<file path="config.mk">
export PLATFORM = ihp-sg13g2
export DESIGN_NAME = sad_accum_min
export DESIGN_NICKNAME = d
export VERILOG_FILES = /design/src/rtl/sad_accum_min.sv
export SDC_FILE = /design/constraint.sdc
export NUM_CORES = 1
export LEC_CHECK = 0
export ABC_AREA = 0
export BUFFER_PORTS_ARGS = -buffer_cell sg13g2_buf_2
export CORE_ASPECT_RATIO = 1.2
export CORE_UTILIZATION = 26
export DETAILED_ROUTE_END_ITERATION = 10
export SYNTH_ARGS = -nofsm -noshare
export SYNTH_HDL_FRONTEND = slang
export SYNTH_SLANG_ARGS = --single-unit
export TNS_END_PERCENT = 1
</file>
<file path="constraint.sdc">
create_clock -name clk -period 5.9 [get_ports clk]
set_input_delay 0.59 -clock clk [delete_from_list [all_inputs] [get_ports clk]]
set_output_delay 0.59 -clock clk [all_outputs]
set_load 0.01 [all_outputs]
</file>
<file path="src/rtl/sad_accum_min.sv">
// sad_accum_min: accumulates per-candidate SAD over ROWS beats of LANES abs-diff values and
// tracks the minimum across a search. Define SAD_TIE_LATEST_EN to let the latest equal SAD win.
module sad_accum_min #(
    parameter int PIXEL  = 8,
    parameter int LANES  = 8,
    parameter int ROWS   = 8,
    parameter int CAND_W = 10,
    localparam int SW    = PIXEL + $clog2(LANES * ROWS)
) (
    input  logic                     clk,
    input  logic                     rst,
    input  logic                     start,
    input  logic [CAND_W-1:0]        num_cand,
    input  logic                     abs_valid,
    input  logic [LANES*PIXEL-1:0]   abs_in,
    output logic                     busy,
    output logic                     cand_valid,
    output logic [SW-1:0]            cand_sad,
    output logic                     done,
    output logic [SW-1:0]            best_sad,
    output logic [CAND_W-1:0]        best_idx
);

    localparam int RW = (ROWS > 1) ? $clog2(ROWS) : 1;

    typedef enum logic [1:0] {
        IDLE,
        ACCUM,
        DONE
    } state_t;

    state_t            state;
    state_t            state_next;
    logic [CAND_W-1:0] num_q;
    logic [CAND_W-1:0] cand_cnt;
    logic [RW-1:0]     row_cnt;
    logic [SW-1:0]     acc;
    logic [SW-1:0]     rowsum;
    logic [SW-1:0]     sad_next;
    logic              beat;
    logic              last_row;
    logic              last_cand;
    logic              better;

    always_comb begin
        rowsum = '0;
        for (int unsigned i = 0; i < LANES; i++) begin
            rowsum = rowsum + SW'(abs_in[i*PIXEL +: PIXEL]);
        end
    end

    // start has priority over a coincident beat, so an aborted search never absorbs it
    assign beat      = (state == ACCUM) && abs_valid && !start;
    assign last_row  = (row_cnt == RW'(ROWS - 1));
    assign last_cand = (cand_cnt == (num_q - CAND_W'(1)));
    assign sad_next  = acc + rowsum;

`ifdef SAD_TIE_LATEST_EN
    assign better = (sad_next <= best_sad);
`else
    assign better = (sad_next < best_sad);
`endif

    always_ff @(posedge clk or posedge rst) begin
        if (rst) begin
            state <= IDLE;
        end else begin
            state <= state_next;
        end
    end

    always_comb begin
        state_next = state;
        busy       = (state == ACCUM);
        done       = (state == DONE);
        if (start) begin
            state_next = (num_cand == '0) ? DONE : ACCUM;
        end else begin
            case (state)
                ACCUM:   if (beat && last_row && last_cand) state_next = DONE;
                DONE:    state_next = IDLE;
                default: state_next = state;
            endcase
        end
    end

    always_ff @(posedge clk or posedge rst) begin
        if (rst) begin
            num_q      <= '0;
            cand_cnt   <= '0;
            row_cnt    <= '0;
            acc        <= '0;
            cand_sad   <= '0;
            cand_valid <= 1'b0;
            best_sad   <= '1;
            best_idx   <= '0;
        end else begin
            cand_valid <= 1'b0;
            if (start) begin
                num_q    <= num_cand;
                cand_cnt <= '0;
                row_cnt  <= '0;
                acc      <= '0;
                best_sad <= '1;
                best_idx <= '0;
            end else if (beat) begin
                if (last_row) begin
                    cand_sad   <= sad_next;
                    cand_valid <= 1'b1;
                    acc        <= '0;
                    row_cnt    <= '0;
                    cand_cnt   <= cand_cnt + CAND_W'(1);
                    if (better) begin
                        best_sad <= sad_next;
                        best_idx <= cand_cnt;
                    end
                end else begin
                    acc     <= sad_next;
                    row_cnt <= row_cnt + RW'(1);
                end
            end
        end
    end

endmodule

</file>
<file path="ihp-sg13g2_excerpts/config.mk">
# Some lines of ihp-sg13g2/config.mk
# A value set with ?= is a default, which the design's own settings replace.
export DONT_USE_CELLS += \
sg13g2_lgcp_1 \
sg13g2_sighold \
sg13g2_slgcp_1 \
sg13g2_dfrbp_2
export CORE_MARGIN ?= 17.5
export PLACE_DENSITY ?= 0.65
export MIN_ROUTING_LAYER    ?= Metal2
export MAX_ROUTING_LAYER    ?= Metal5
</file>
<file path="ihp-sg13g2_excerpts/tech.lef">
# Some lines of ihp-sg13g2/lef/sg13g2_tech.lef
LAYER Metal1
  TYPE ROUTING ;
  DIRECTION HORIZONTAL ;
  PITCH 0.42 ;
  WIDTH 0.16 ;
END Metal1
LAYER Metal2
  TYPE ROUTING ;
  DIRECTION VERTICAL ;
  PITCH 0.48 ;
  WIDTH 0.20 ;
END Metal2
LAYER Metal3
  TYPE ROUTING ;
  DIRECTION HORIZONTAL ;
  PITCH 0.42 ;
  WIDTH 0.20 ;
END Metal3
LAYER Metal4
  TYPE ROUTING ;
  DIRECTION VERTICAL ;
  PITCH 0.48 ;
  WIDTH 0.20 ;
END Metal4
LAYER Metal5
  TYPE ROUTING ;
  DIRECTION HORIZONTAL ;
  PITCH 0.42 ;
  WIDTH 0.20 ;
END Metal5
# Some lines of ihp-sg13g2/lef/sg13g2_stdcell.lef
SITE CoreSite
  CLASS CORE ;
  SIZE 0.48 BY 3.78 ;
END CoreSite
</file>
<file path="ihp-sg13g2_excerpts/setRC.tcl">
# Some lines of ihp-sg13g2/setRC.tcl
# kohm/um and pF/um, for estimates until the routed wires are extracted.
set_layer_rc -layer Metal2 -resistance 2.53519E-03 -capacitance 1.69121E-04
set_layer_rc -layer Metal3 -resistance 1.54329E-03 -capacitance 1.82832E-04
set_layer_rc -layer Metal4 -resistance 6.31424E-04 -capacitance 1.66454E-04
set_layer_rc -layer Metal5 -resistance 6.84051E-04 -capacitance 8.57431E-05
set_wire_rc -signal -resistance 2.07259E-03 -capacitance 1.73072E-04
set_wire_rc -clock -resistance 2.48603E-03 -capacitance 1.44812E-04
</file>
<file path="ihp-sg13g2_excerpts/cells.lib">
/* An excerpt, not the whole library; the values are those that the flow read. It holds, for a
   selection of cell families, the type with the most total area after synthesis of the first run.
   Some cells of the worst setup path after layout of the first run are included. Delay tables are
   given for some arcs of that path, cut to the rows and columns near its slews and loads. Of an
   arc's conditions, only those that set its delay on the path are kept. Everything else is left
   out. */
/* ihp-sg13g2/lib/sg13g2_stdcell_typ_1p20V_25C.lib */
library (sg13g2_stdcell_typ_1p20V_25C) {
  delay_model : table_lookup;
  capacitive_load_unit (1,pf);
  leakage_power_unit : "1pW";
  time_unit : "1ns";
  voltage_unit : "1V";
  input_threshold_pct_fall : 50;
  input_threshold_pct_rise : 50;
  nom_temperature : 25;
  nom_voltage : 1.2;
  output_threshold_pct_fall : 50;
  output_threshold_pct_rise : 50;
  slew_lower_threshold_pct_fall : 20;
  slew_lower_threshold_pct_rise : 20;
  slew_upper_threshold_pct_fall : 80;
  slew_upper_threshold_pct_rise : 80;
  operating_conditions (sg13g2_stdcell_typ_1p20V_25C) {
    process : 1;
    temperature : 25;
    voltage : 1.2;
  }
  lu_table_template (TIMING_DELAY_7x7ds1) {
    variable_1 : input_net_transition;
    variable_2 : total_output_net_capacitance;
  }
  cell (sg13g2_a221oi_1) {
    area : 14.5152;
    pin (Y) {
      direction : "output";
      function : "!((A1*A2)+(B1*B2)+C1)";
      timing () {
        related_pin : "B1";
        timing_sense : negative_unate;
        timing_type : combinational;
        when : "(A1 * !A2 * B2 * !C1)";
        cell_rise (TIMING_DELAY_7x7ds1) {
          index_1 ("0.0966, 0.174, 0.3294");
          index_2 ("0.001, 0.0234, 0.039");
          values ( \
            "0.122105, 0.32595, 0.464102", \
            "0.141586, 0.351917, 0.490416", \
            "0.169938, 0.40228, 0.54362" \
          );
        }
      }
    }
    pin (A1) {
      direction : "input";
      capacitance : 0.00296655;
    }
    pin (A2) {
      direction : "input";
      capacitance : 0.00300247;
    }
    pin (B1) {
      direction : "input";
      capacitance : 0.00292453;
    }
    pin (B2) {
      direction : "input";
      capacitance : 0.00302059;
    }
    pin (C1) {
      direction : "input";
      capacitance : 0.0028559;
    }
  }
  cell (sg13g2_and4_1) {
    area : 14.5152;
    pin (X) {
      direction : "output";
      function : "(A*B*C*D)";
      timing () {
        related_pin : "A";
        timing_sense : positive_unate;
        timing_type : combinational;
        cell_rise (TIMING_DELAY_7x7ds1) {
          index_1 ("0.174, 0.3294");
          index_2 ("0.001, 0.0234");
          values ( \
            "0.168425, 0.252895", \
            "0.205512, 0.291996" \
          );
        }
      }
    }
    pin (A) {
      direction : "input";
      capacitance : 0.00236977;
    }
    pin (B) {
      direction : "input";
      capacitance : 0.00249579;
    }
    pin (C) {
      direction : "input";
      capacitance : 0.00249119;
    }
    pin (D) {
      direction : "input";
      capacitance : 0.00249915;
    }
  }
  cell (sg13g2_buf_1) {
    area : 7.2576;
    pin (X) {
      direction : "output";
      function : "A";
      timing () {
        related_pin : "A";
        timing_sense : positive_unate;
        timing_type : combinational;
        cell_rise (TIMING_DELAY_7x7ds1) {
          index_1 ("0.174, 0.3294");
          index_2 ("0.0234, 0.039, 0.0648");
          values ( \
            "0.170779, 0.214343, 0.286279", \
            "0.202704, 0.246186, 0.317797" \
          );
        }
      }
    }
    pin (A) {
      direction : "input";
      capacitance : 0.00226339;
    }
  }
  cell (sg13g2_dfrbpq_1) {
    area : 48.9888;
    cell_leakage_power : 510.516;
    pin (Q) {
      direction : "output";
      function : "IQ";
    }
    pin (CLK) {
      direction : "input";
      capacitance : 0.00276968;
    }
    pin (D) {
      direction : "input";
      capacitance : 0.00141962;
    }
    pin (RESET_B) {
      direction : "input";
      capacitance : 0.00508666;
    }
    ff (IQ,IQN) {
      clear : "RESET_B'";
      clocked_on : "CLK";
      next_state : "D";
    }
  }
  cell (sg13g2_nand3_1) {
    area : 9.072;
    pin (Y) {
      direction : "output";
      function : "!(A*B*C)";
      timing () {
        related_pin : "A";
        timing_sense : negative_unate;
        timing_type : combinational;
        cell_fall (TIMING_DELAY_7x7ds1) {
          index_1 ("0.174, 0.3294");
          index_2 ("0.001, 0.0234");
          values ( \
            "0.0856332, 0.252329", \
            "0.108146, 0.311207" \
          );
        }
      }
    }
    pin (A) {
      direction : "input";
      capacitance : 0.00287977;
    }
    pin (B) {
      direction : "input";
      capacitance : 0.00300949;
    }
    pin (C) {
      direction : "input";
      capacitance : 0.00297917;
    }
  }
  cell (sg13g2_o21ai_1) {
    area : 9.072;
    cell_leakage_power : 126.64;
    pin (Y) {
      direction : "output";
      function : "!((A1+A2)*B1)";
      timing () {
        related_pin : "A1";
        timing_sense : negative_unate;
        timing_type : combinational;
        cell_rise (TIMING_DELAY_7x7ds1) {
          index_1 ("0.0186, 0.0966");
          index_2 ("0.001, 0.0234");
          values ( \
            "0.0668415, 0.223627", \
            "0.0953483, 0.256032" \
          );
        }
      }
    }
    pin (A1) {
      direction : "input";
      capacitance : 0.00337155;
    }
    pin (A2) {
      direction : "input";
      capacitance : 0.0033406;
    }
    pin (B1) {
      direction : "input";
      capacitance : 0.00320963;
    }
  }
  cell (sg13g2_xnor2_1) {
    area : 14.5152;
    cell_leakage_power : 194.767;
    pin (Y) {
      direction : "output";
      function : "!(A^B)";
      timing () {
        related_pin : "A";
        timing_sense : non_unate;
        timing_type : combinational;
        cell_rise (TIMING_DELAY_7x7ds1) {
          index_1 ("0.0186, 0.0966, 0.174");
          index_2 ("0.001, 0.0234, 0.039");
          values ( \
            "0.0543961, 0.186415, 0.276347", \
            "0.0819378, 0.218583, 0.308879", \
            "0.0990472, 0.246367, 0.337443" \
          );
        }
      }
    }
    pin (A) {
      direction : "input";
      capacitance : 0.00562179;
    }
    pin (B) {
      direction : "input";
      capacitance : 0.00508831;
    }
  }
}
</file>
Use of the excerpt's cells after synthesis of the first run --
Cells by type:
- dfrbpq_1 | number 78, area 3821.1 um^2
- xnor2_1 | number 103, area 1495.1 um^2
- o21ai_1 | number 96, area 870.9 um^2
- buf_1 | number 44, area 319.3 um^2
- nand3_1 | number 33, area 299.4 um^2
- a221oi_1 | number 19, area 275.8 um^2
- and4_1 | number 9, area 130.6 um^2
- types not in the excerpt (26) | number 570, area 5609.0 um^2
- total | number 952, area 12821.2 um^2

Slew, load and delay along the final worst setup path of the first run --
Extracted parasitics: loads include the wires, and delays are computed at the effective capacitance, not at the whole load.
Launch: path kind input-to-reg, arrival at the input port 0.5900 ns
Arc by arc:
- buf_2 | timing arc A to X, edge in and out rise to rise, wire delay to the input 0.0000 ns, slew at the input 0.0001 ns, fanout 4, output load 0.0206 pF, cell delay 0.0770 ns, arrival at the output 0.6671 ns
- xnor2_1 | timing arc A to Y, edge in and out rise to rise, wire delay to the input 0.0001 ns, slew at the input 0.0512 ns, fanout 6, output load 0.0262 pF, cell delay 0.2158 ns, arrival at the output 0.8830 ns
- buf_1 | timing arc A to X, edge in and out rise to rise, wire delay to the input 0.0004 ns, slew at the input 0.2373 ns, fanout 6, output load 0.0259 pF, cell delay 0.1906 ns, arrival at the output 1.0740 ns
- xnor2_1 | timing arc B to Y, edge in and out rise to rise, wire delay to the input 0.0004 ns, slew at the input 0.1128 ns, fanout 3, output load 0.0148 pF, cell delay 0.1677 ns, arrival at the output 1.2421 ns
- a21o_1 | timing arc A2 to X, edge in and out rise to rise, wire delay to the input 0.0001 ns, slew at the input 0.1544 ns, fanout 4, output load 0.0151 pF, cell delay 0.1810 ns, arrival at the output 1.4232 ns
- a22oi_1 | timing arc A2 to Y, edge in and out rise to fall, wire delay to the input 0.0002 ns, slew at the input 0.0744 ns, fanout 2, output load 0.0080 pF, cell delay 0.1014 ns, arrival at the output 1.5248 ns
- nor4_1 | timing arc D to Y, edge in and out fall to rise, wire delay to the input 0.0001 ns, slew at the input 0.0791 ns, fanout 3, output load 0.0164 pF, cell delay 0.2762 ns, arrival at the output 1.8011 ns
- nor2_1 | timing arc B to Y, edge in and out rise to fall, wire delay to the input 0.0002 ns, slew at the input 0.3227 ns, fanout 1, output load 0.0058 pF, cell delay 0.0972 ns, arrival at the output 1.8984 ns
- a221oi_1 | timing arc B2 to Y, edge in and out fall to rise, wire delay to the input 0.0001 ns, slew at the input 0.0726 ns, fanout 3, output load 0.0138 pF, cell delay 0.2422 ns, arrival at the output 2.1407 ns
- nand3_1 | timing arc A to Y, edge in and out rise to fall, wire delay to the input 0.0002 ns, slew at the input 0.2317 ns, fanout 4, output load 0.0154 pF, cell delay 0.2095 ns, arrival at the output 2.3503 ns
- nand3_1 | timing arc A to Y, edge in and out fall to rise, wire delay to the input 0.0002 ns, slew at the input 0.1771 ns, fanout 7, output load 0.0310 pF, cell delay 0.1914 ns, arrival at the output 2.5419 ns
- nor2_1 | timing arc B to Y, edge in and out rise to fall, wire delay to the input 0.0006 ns, slew at the input 0.1566 ns, fanout 2, output load 0.0068 pF, cell delay 0.0766 ns, arrival at the output 2.6190 ns
- a21oi_1 | timing arc A2 to Y, edge in and out fall to rise, wire delay to the input 0.0000 ns, slew at the input 0.0649 ns, fanout 1, output load 0.0066 pF, cell delay 0.1050 ns, arrival at the output 2.7241 ns
- xnor2_1 | timing arc A to Y, edge in and out rise to rise, wire delay to the input 0.0001 ns, slew at the input 0.0938 ns, fanout 6, output load 0.0355 pF, cell delay 0.2873 ns, arrival at the output 3.0115 ns
- and4_1 | timing arc A to X, edge in and out rise to rise, wire delay to the input 0.0007 ns, slew at the input 0.3125 ns, fanout 1, output load 0.0045 pF, cell delay 0.2150 ns, arrival at the output 3.2272 ns
- a221oi_1 | timing arc B2 to Y, edge in and out rise to fall, wire delay to the input 0.0000 ns, slew at the input 0.0510 ns, fanout 1, output load 0.0070 pF, cell delay 0.0884 ns, arrival at the output 3.3156 ns
- a221oi_1 | timing arc B1 to Y, edge in and out fall to rise, wire delay to the input 0.0001 ns, slew at the input 0.1379 ns, fanout 6, output load 0.0274 pF, cell delay 0.3755 ns, arrival at the output 3.6912 ns
- nor3_2 | timing arc A to Y, edge in and out rise to fall, wire delay to the input 0.0003 ns, slew at the input 0.3948 ns, fanout 7, output load 0.0291 pF, cell delay 0.1869 ns, arrival at the output 3.8784 ns
- buf_1 | timing arc A to X, edge in and out fall to fall, wire delay to the input 0.0002 ns, slew at the input 0.1289 ns, fanout 5, output load 0.0236 pF, cell delay 0.1514 ns, arrival at the output 4.0299 ns
- buf_1 | timing arc A to X, edge in and out fall to fall, wire delay to the input 0.0002 ns, slew at the input 0.0803 ns, fanout 6, output load 0.0249 pF, cell delay 0.1383 ns, arrival at the output 4.1684 ns
- o21ai_1 | timing arc A1 to Y, edge in and out fall to rise, wire delay to the input 0.0002 ns, slew at the input 0.0836 ns, fanout 1, output load 0.0046 pF, cell delay 0.1166 ns, arrival at the output 4.2852 ns
End of the path: arrival 4.2853 ns, required time 6.0603 ns, slack 1.7750 ns

==> results of run 1 <==
## stage by stage
step	hold slack, ps	utilization (%)	setup slack [ps]	std cells
global route	305	30.1	1450	1077
CTS	288	30.1	1860	1077
floorplan	262	-	2550	952
global placement	272	28.5	1790	1058
finish	286	30.1	1770	1077
detailed placement	281	28.5	1580	1058
## sequential cells by signal (all words and copies together) (netlist names)
name,count
acc,14
best_idx,10
best_sad,14
cand_cnt,10
cand_sad,14
cand_valid,1
num_q,10
row_cnt,3
state,2
## cells by family after synthesis
kind of cell	synth area share, %
AO/OA/AOI/OAI	17.4
XOR/XNOR	14.8
buffers and inverters	6.06
flip-flops	29.8
multiplexers	2.83
AND/OR/NAND/NOR	29.1
## per-layer routing
layer	track usage (%)	up-vias	part of all wire [%]
Metal4	0.495	0	4.1
Metal1	-	3650	-
Metal3	8.48	177	41
Metal2	14.7	3101	55
Metal5	0	-	0
## power by group through the flow
stage	Sequential (mW)	Clock, mW	Combinational [mW]
finish	0.778	0.582	1.36
global route	0.781	0.611	1.52
CTS	0.779	0.589	1.36
detailed placement	0.785	0	1.35
global placement	0.784	0	1.33
floorplan	0.774	0	1.10
## final cells by class
class / instances / area, µm² / share of cell area, %
flip-flops and latches: 78 / 3820 / 26.4
clock buffers: 17 / 749 / 5.18
inverters: 47 / 256 / 1.77
repair buffers: 165 / 1410 / 9.75
clock inverters: 2 / 10.9 / 0.0752
multi-input cells: 768 / 8220 / 56.8
## cell usage after synthesis
| cell | number | area (µm²) |
|---|---|---|
| nor4_1 | 17 | 185 |
| xnor2_1 | 103 | 1500 |
| a22oi_1 | 30 | 325 |
| and2_1 | 20 | 181 |
| nand2b_1 | 16 | 145 |
| a21oi_1 | 35 | 318 |
| nor2b_1 | 8 | 72.6 |
| xor2_1 | 28 | 406 |
| mux2_1 | 20 | 363 |
| nand4_1 | 31 | 337 |
| nand2_1 | 106 | 769 |
| nor2_1 | 69 | 501 |
| nor3_1 | 20 | 181 |
| o21ai_1 | 96 | 871 |
| or3_1 | 7 | 88.9 |
| and4_1 | 9 | 131 |
| a21o_1 | 32 | 406 |
| nand3_1 | 33 | 299 |
| nor4_2 | 2 | 43.5 |
| nor3_2 | 1 | 16.3 |
| a21oi_2 | 2 | 29.0 |
| nor2_2 | 2 | 21.8 |
| or4_1 | 29 | 421 |
| a221oi_1 | 19 | 276 |
| inv_1 | 47 | 256 |
| and3_1 | 6 | 76.2 |
| nand3b_1 | 5 | 63.5 |
| buf_8 | 3 | 70.8 |
| buf_2 | 8 | 72.6 |
| or2_1 | 22 | 200 |
| dfrbpq_1 | 78 | 3820 |
| buf_4 | 4 | 58.1 |
| buf_1 | 44 | 319 |
## critical path, stage by stage
cell and delay [ps]:
buf_2 80, xnor2_1 220, buf_1 190, xnor2_1 170
a21o_1 180, a22oi_1 100, nor4_1 280, nor2_1 100
a221oi_1 240, nand3_1 210, nand3_1 190, nor2_1 80
a21oi_1 110, xnor2_1 290, and4_1 210, a221oi_1 90
a221oi_1 380, nor3_2 190, buf_1 150, buf_1 140
o21ai_1 120
## how the worst min path moves through the flow
stage / end / slack (ps) / depth (start not counted)
6_report: best_sad[13] / 290 / 2
5_1_grt: cand_sad[1] / 310 / 2
4_1_cts: cand_sad[1] / 290 / 2
3_5_place_dp: cand_sad[1] / 280 / 2
3_3_place_gp: cand_sad[1] / 270 / 2
2_1_floorplan: best_sad[13] / 260 / 2
==> run_results.csv, run 1 <==
group,metric,value,unit
final_layout,area_delta_synth_final,12.9,%
sta,slew_viol_final,0,
sta,rsz0062_at_grt,"false",
grt,grt_pass1_vias,6884,
floorplanning,die_w,238,µm
sta,hold_violations,0,
drt,drt-pass1-iter-count,5,
worst_setup_path,startpoint,"abs_in[14]",
placement,place_area,13700,µm²
pwr,power_frac_seq,28.6,%
synthesis,synth_seq_area_share,29.8,%
synthesis,synthCells,952,
worst_setup_path,r2r-end,"best_idx[5]",
sta,fin_crit_sh,69.9,%
clock_network,post_cts_resized,0,
pwr,powerDensity,188,nW/µm²
run_status,violations,"max-fanout violations",
drt,wl_metal3,11800,µm
worst_setup_path,critPathArrivalTime,4290,ps
clock_network,clkSinkCount,78,
placement,gp_congestion,0.505,
sta,setup_viol_count_final,0,
worst_setup_path,worstPathMaxFanout,7,
synthesis,yosys_warnings,1,
synthesis,synth.avg_cell_area,13.5,µm²
drt,drtIter0Drc,344,
clock_network,ctsHoldBuffers,0,
run_status,status,"finished with violations",
drt,vias,6928,
final_layout,fill_cells,3263,
grt,grt_pass1_wl,44800,µm
sta,worstMarginPinSlew,462,ps
drt,antenna_left,0,
sta,period_needed,4130,ps
floorplanning,dieHeight,278,µm
floorplanning,floorplan.initialDensity,26.6,%
final_layout,nets,1155,
pwr,finalPower,2.72,mW
sta,fin_skew,3.24,ps
final_layout,drive_gt1_share,13.2,%
worst_setup_path,regToRegSetupSlack,2120,ps
worst_setup_path,crit_required,6060,ps
synthesis,synth_cell_types,33,
synthesis,synth_fp_nets,1030,
pwr,p_leak,2170,nW
drt,wl_per_cell,26.8,µm
final_layout,fin_area,14500,µm²
pwr,internal_power,1.67,mW
clock_network,cts_tree,"built",
floorplanning,core_area,48100,µm²
worst_setup_path,criticalPathCategory,"primary input to register",
pwr,switching_share,38.5,%
grt,grt_use_total,5.73,%
floorplanning,die_area,66200,µm²
sta,drv_fanout,1,
worst_setup_path,ff2ff_path_depth,19,
drt,metal2Wirelength,15800,µm
floorplanning,row_count,63,
worst_setup_path,r2r_start,"acc[4]",
clock_network,clk_latency,290,ps
drt,drcViolationCount,0,
worst_setup_path,end_kind,"register",
sta,fin_tns_setup,0,ps
final_layout,layout_common_cells,"118 x buf_2, 106 x nand2_1, 103 x xnor2_1",
clock_network,postCtsSetupBuffers,0,
clock_network,htreeDepth,4,
worst_setup_path,worstSetupEndpoint,"best_idx[5]",
floorplanning,ios,119,
floorplanning,taps,0,
placement,portBuffers,118,
synthesis,synth-seq-cells,78,
sta,fmax,242,MHz
flow_run,maxCapViolations,0,
pwr,clkPwrFrac,21.4,%
clock_network,cts.path.max_buffers,2,
placement,dp_hpwl,24000,µm
pwr,net-switching-power,1.05,mW
pwr,comb_power_share,50.0,%
sta,max-slew-margin-rel,81.6,%
grt,gr-total-overflow,0,
drt,wirelength,28900,µm
clock_network,root_buffer,"buf_8",
drt,vias_per_cell,6.43,
min_path,hp-class,"register to register",
grt,antenna_found_initial,0,
clock_network,cts_buffers,17,
clock_network,cts.clk_slew.worst_paths,30,ps
final_layout,layout_commonest_cell,"buf_2",
final_layout,diodes,0,
pwr,vdd_drop_max,3.03,mV
grt,grt_max_degree,17,
synthesis,synth_area,12800,µm²
worst_setup_path,critPathLaunchType,"primary input",
drt,routed-wl-metal4,1190,µm
min_path,hold_start,"best_sad[13]",
(Power assumes the default switching activity.)
==> run 2: changes to the inputs <==
Settings changed: ABC_AREA 0 to 1.
Clock period 5.9 ns to 4.2 ns, I/O delays scaled along.
==> run 2 against run 1 <==
Via count is 19% lower; synthesized cell count is 7.5% lower; the run still ends with max-fanout violations unresolved; global-route usage is 0.50 points lower; critical endpoint is now best_sad[6]; largest power group unchanged; largest cell class unchanged; routed wire length is 21% lower; cell count is 4.0% lower.
==> run_results.csv, run 2 <==
group,metric,value,unit
final_layout,layout_commonest_cell,"nand2_1",
grt,antenna_found_initial,0,
synthesis,ys_top_cells_by_area,"dfrbpq_1 35%, nand2_1 11%, xnor2_1 9.9%",
floorplanning,die_area,58100,µm²
drt,antenna_left,0,
sta,fmax,285,MHz
worst_setup_path,crit_required,4380,ps
sta,period_needed,3500,ps
synthesis,synth.avg_cell_area,12.5,µm²
floorplanning,floorplan.initialDensity,26.3,%
sta,hold_violations,0,
final_layout,fin_area,12900,µm²
grt,gr-total-overflow,0,
sta,fin_crit_sh,83.4,%
grt,grt_pass1_wl,35200,µm
clock_network,htreeDepth,4,
synthesis,yosys_warnings,1,
final_layout,multi_input_area,6340,µm²
final_layout,largestRegisters,"acc x14, best_sad x14, cand_sad x14",
synthesis,synth_common_cells,"171 x nand2_1, 126 x inv_1, 79 x nand3_1",
placement,portBuffers,118,
worst_setup_path,critPathLaunchType,"primary input",
drt,wirelength,22900,µm
drt,drt-pass1-iter-count,4,
placement,dp_hpwl,19400,µm
floorplanning,row_count,59,
worst_setup_path,cp_slowest_cell,"buf_1",
synthesis,synth-seq-cells,78,
pwr,net-switching-power,1.25,mW
sta,holdWs,287,ps
pwr,p_leak,1860,nW
floorplanning,dieHeight,261,µm
sta,slew_viol_final,0,
synthesis,synth_fp_nets,959,
worst_setup_path,slowest_delay,240,ps
synthesis,yosysTopAreaCellShare,34.7,%
clock_network,post_cts_resized,0,
clock_network,cts_tree,"built",
pwr,internal_power,2.21,mW
run_status,status,"finished with violations",
final_layout,ff_latch_area,3820,µm²
grt,grt_max_degree,17,
pwr,clkPwrFrac,23.6,%
final_layout,layout_common_cells,"171 x nand2_1, 128 x inv_1, 118 x buf_2",
pwr,powerDensity,267,nW/µm²
worst_setup_path,criticalPathCategory,"primary input to register",
floorplanning,core_area,41900,µm²
final_layout,nets,1112,
worst_setup_path,critPathArrivalTime,3680,ps
clock_network,cts.path.max_buffers,2,
clock_network,ctsHoldBuffers,0,
drt,drtIter0Drc,198,
sta,fin_skew,8.20,ps
clock_network,root_buffer,"buf_8",
worst_setup_path,cp_num_buf_inv,4,
placement,dp.cells,1015,
synthesis,synthFlopType,"dfrbpq_1",
sta,drv_fanout,1,
sta,max-slew-margin-rel,90.2,%
worst_setup_path,end_kind,"register",
worst_setup_path,worstPathMaxFanout,8,
grt,grt_use_total,5.23,%
floorplanning,die_w,223,µm
pwr,switching_share,36.1,%
clock_network,clkSinkCount,78,
min_path,hp-class,"register to register",
synthesis,synth_area,11000,µm²
drt,wl_per_cell,22.1,µm
sta,rsz0062_at_grt,"false",
drt,vias,5611,
drt,drcViolationCount,0,
run_status,violations,"max-fanout violations",
placement,place_area,12200,µm²
drt,vias_per_cell,5.43,
sta,fin_tns_setup,0,ps
floorplanning,taps,0,
pwr,power_frac_seq,30.9,%
clock_network,postCtsSetupBuffers,0,
synthesis,synth_top_area_cell,"dfrbpq_1",
worst_setup_path,crit_top_cell,"nand2_2",
final_layout,diodes,0,
grt,grt_pass1_vias,5717,
sta,setup_viol_count_final,0,
synthesis,synth_cell_types,26,
flow_run,maxCapViolations,0,
worst_setup_path,cpLargestDelayFamily,"simple AND/OR/NAND/NOR gates",
final_layout,fill_cells,2867,
floorplanning,ios,119,
final_layout,drive_gt1_share,18.5,%
placement,gp_congestion,0.503,
sta,worstMarginPinSlew,246,ps
synthesis,synthCells,881,
worst_setup_path,regToRegSetupSlack,830,ps
final_layout,final-instance-count-excl-fill,1034,
final_layout,area_delta_synth_final,17.2,%
clock_network,cts_buffers,17,
synthesis,yosysMostFrequentCell,"nand2_1",
clock_network,clk_latency,300,ps
clock_network,cts.clk_slew.worst_paths,30,ps
pwr,comb_power_share,45.5,%
synthesis,synth_seq_area_share,34.7,%
pwr,vdd_drop_max,14.8,mV
## run 2: kinds of logic after synthesis
group	count (synthesis)	share of synthesized area, %
flops	78	34.7
xor+xnor	107	14.1
simple gates	431	32.7
compound gates	117	9.89
mux	5	0.823
buf+inv	143	7.84
## run 2: final timing paths
path,startpoint,end,cells after the start
worst max-delay path,abs_in[9],best_sad[6],36
worst min-delay path,best_sad[3],best_sad[3],2
worst max register to register,acc[2],best_sad[6],33
worst min register to register,best_sad[3],best_sad[3],2
max in group asynchronous,rst,best_idx[0],5
min in group asynchronous,rst,best_sad[5],2
## run 2: power by group through the flow
stage / registers [mW] / clock network, mW / logic, mW
floorplan: 1.08 / 0 / 1.25
global placement: 1.08 / 0 / 1.53
detailed placement: 1.08 / 0 / 1.56
CTS: 1.07 / 0.826 / 1.58
global route: 1.07 / 0.859 / 1.78
finish: 1.07 / 0.815 / 1.57
## run 2: metrics by stage
stage	power, mW	setup WS (ps)	util, %
after global placement	2.61	588	29.0
after detailed placement	2.64	452	29.0
final	3.45	696	30.9
after global routing	3.71	363	30.9
after CTS	3.48	722	30.9
after floorplan	2.32	1160	-
## run 2: layout make-up
cell class | instances | area share, %
Clock buffer | 17 | 5.80
Clock inverter | 2 | 0.0843
Inverter | 126 | 5.31
Multi-Input combinational cell | 660 | 49.1
Sequential cell | 78 | 29.6
Timing Repair Buffer | 151 | 10.1
## run 2: per-layer routing
layer   up-vias  routed length (µm)  part of all wire, %  track usage, %
Metal1     3121                   -                    -               -
Metal2     2424               12800                   56            13.0
Metal3       66                9750                   43            8.28
Metal4        0                 298                  1.3          0.0220
Metal5        -                   0                    0               0
## run 2: worst reg2reg max path, delay by kind of cell, from the launching register on
kind | cells | stage delay (ps)
compound gates | 2 | 290
simple gates | 24 | 1880
buf+inv | 4 | 490
xor+xnor | 3 | 400
flops | 1 | 190
==> run 3: changes to the inputs <==
Settings changed: ABC_AREA 1 to 0.
Clock period 4.2 ns to 2.95 ns, I/O delays scaled along.
==> run 3 against run 2 <==
The flow finishes with violations (max-fanout violations, negative setup slack); count of clock-buffer cells in the layout is the same; combinational power grew 140%; worst hold slack got worse by 100 ps; sequential power increased by 46%; critical path type is now register to register.
==> run_results.csv, run 3 (synthesized netlist as in run 1, its figures left out) <==
group,metric,value,unit
final_layout,layout_common_cells,"302 x buf_1, 137 x buf_2, 106 x nand2_1",
clock_network,htreeDepth,4,
worst_setup_path,end_kind,"register",
worst_setup_path,r2r_start,"acc[3]",
sta,rsz0062_at_grt,"true",
sta,fmax,311,MHz
clock_network,cts_tree,"built",
pwr,finalPower,6.43,mW
placement,gp_congestion,0.510,
final_layout,multi_input_area,8250,µm²
grt,gr-total-overflow,0,
clock_network,clk_latency,290,ps
placement,dp_hpwl,25600,µm
worst_setup_path,crit_required,3100,ps
floorplanning,die_area,66200,µm²
pwr,p_leak,2040,nW
worst_setup_path,critPathLaunchType,"register",
sta,fin_crit_sh,109,%
run_status,status,"finished with violations",
pwr,vdd_drop_max,11.2,mV
drt,drtIter0Drc,433,
final_layout,fin_util,34.7,%
sta,setup_viol_count_final,23,
sta,drv_fanout,1,
floorplanning,die_w,238,µm
placement,dp_slack,-486,ps
drt,antenna_left,0,
min_path,hp-class,"primary input to register",
final_layout,nets,1438,
sta,worstMarginPinSlew,406,ps
worst_setup_path,startpoint,"acc[3]",
final_layout,fill_cells,3214,
sta,max-slew-margin-rel,83.8,%
clock_network,cts.clk_slew.worst_paths,30,ps
sta,holdWs,185,ps
grt,antenna_found_initial,0,
floorplanning,taps,0,
pwr,powerDensity,385,nW/µm²
drt,wirelength,30300,µm
grt,grt_max_degree,17,
sta,fin_skew,7.16,ps
final_layout,largestRegisters,"acc x14, best_sad x14, cand_sad x14",
clock_network,cts.path.max_buffers,2,
run_status,violations,"max-fanout violations, negative setup slack",
drt,vias,7799,
drt,drt-pass1-iter-count,4,
clock_network,root_buffer,"buf_8",
grt,grt_pass1_vias,7852,
floorplanning,core_area,48100,µm²
worst_setup_path,critPathArrivalTime,3360,ps
floorplanning,floorplan.initialDensity,26.6,%
placement,portBuffers,118,
worst_setup_path,worstPathMaxFanout,8,
drt,vias_per_cell,5.73,
final_layout,layout_commonest_cell,"buf_1",
floorplanning,row_count,63,
flow_run,maxCapViolations,0,
floorplanning,ios,119,
sta,slew_viol_final,0,
final_layout,area_delta_synth_final,30.2,%
clock_network,cts_buffers,17,
drt,wl_per_cell,22.3,µm
grt,grt_pass1_wl,48000,µm
final_layout,ff_latch_area,3830,µm²
sta,hold_violations,0,
final_layout,drive_gt1_share,13.1,%
final_layout,diodes,0,
sta,period_needed,3210,ps
min_path,hold_start,"num_cand[6]",
clock_network,clkSinkCount,78,
floorplanning,dieHeight,278,µm
worst_setup_path,criticalPathCategory,"register to register",
sta,setup_ws,-262,ps
grt,grt_use_total,6.00,%
worst_setup_path,regToRegSetupSlack,-260,ps
drt,drcViolationCount,0,
run 3: metal layers:
layer	GRT usage, %	up-vias	wire length, µm
Metal1	-	4224	-
Metal2	15.9	3469	17500
Metal3	8.81	106	12200
Metal4	0.106	0	598
Metal5	0	-	0
run 3: layout make-up:
cell class | instances | share of cell area (%)
clock buffer | 17 | 4.49
clock inverter | 2 | 0.0652
inverter | 47 | 1.53
multi-input combinational | 768 | 49.4
sequential | 78 | 23.0
timing repair buffer | 448 | 21.5
run 3: timing repair:
action | CTS | global route
gates resized for setup | 8 | 0
pin swaps | 33 | 3
hold buffers | 0 | 0
setup buffers | 18 | 1
setup endpoints to repair | 23 | 24
run 3: where the power goes:
part           switching (mW)  internal [mW]
logic                    2.02           1.69
registers              0.0394           1.52
clock network           0.349          0.812
run 3: path summary, 6_finish.rpt:
| check | end | cells after the start |
|---|---|---|
| hold reg to reg | cand_sad[4] | 2 |
| setup / recovery | best_sad[2] | 25 |
| max in group asynchronous | cand_sad[10] | 5 |
| min in group asynchronous | num_q[7] | 2 |
| setup reg to reg | best_sad[2] | 25 |
| hold / removal | num_q[6] | 3 |
run 3: worst max-delay path: stages (launching register included):
cell,delay (ps)
dfrbpq_2,200
o21ai_1,150
buf_1,110
buf_1,70
buf_1,60
buf_1,60
buf_1,60
buf_1,60
nand2_1,50
a21o_1,120
nand2_1,80
xnor2_1,110
xnor2_1,190
nor2_2,80
or4_1,220
buf_2,100
and2_1,80
xnor2_1,170
o21ai_1,90
or4_1,180
a221oi_1,180
a221oi_1,140
buf_4,140
buf_8,90
or4_1,210
o21ai_1,60
run 3: through the flow:
| stage | std cells | cell area, µm² | setup TNS, ps |
|---|---|---|---|
| finish | 1360 | 16700 | -4820 |
| global route | 1360 | 16700 | -12330 |
| CTS | 1359 | 16700 | -4300 |
| detailed placement | 1322 | 15800 | -10580 |
| global placement | 1322 | 15800 | -9170 |
| floorplan | 952 | 12800 | -1640 |
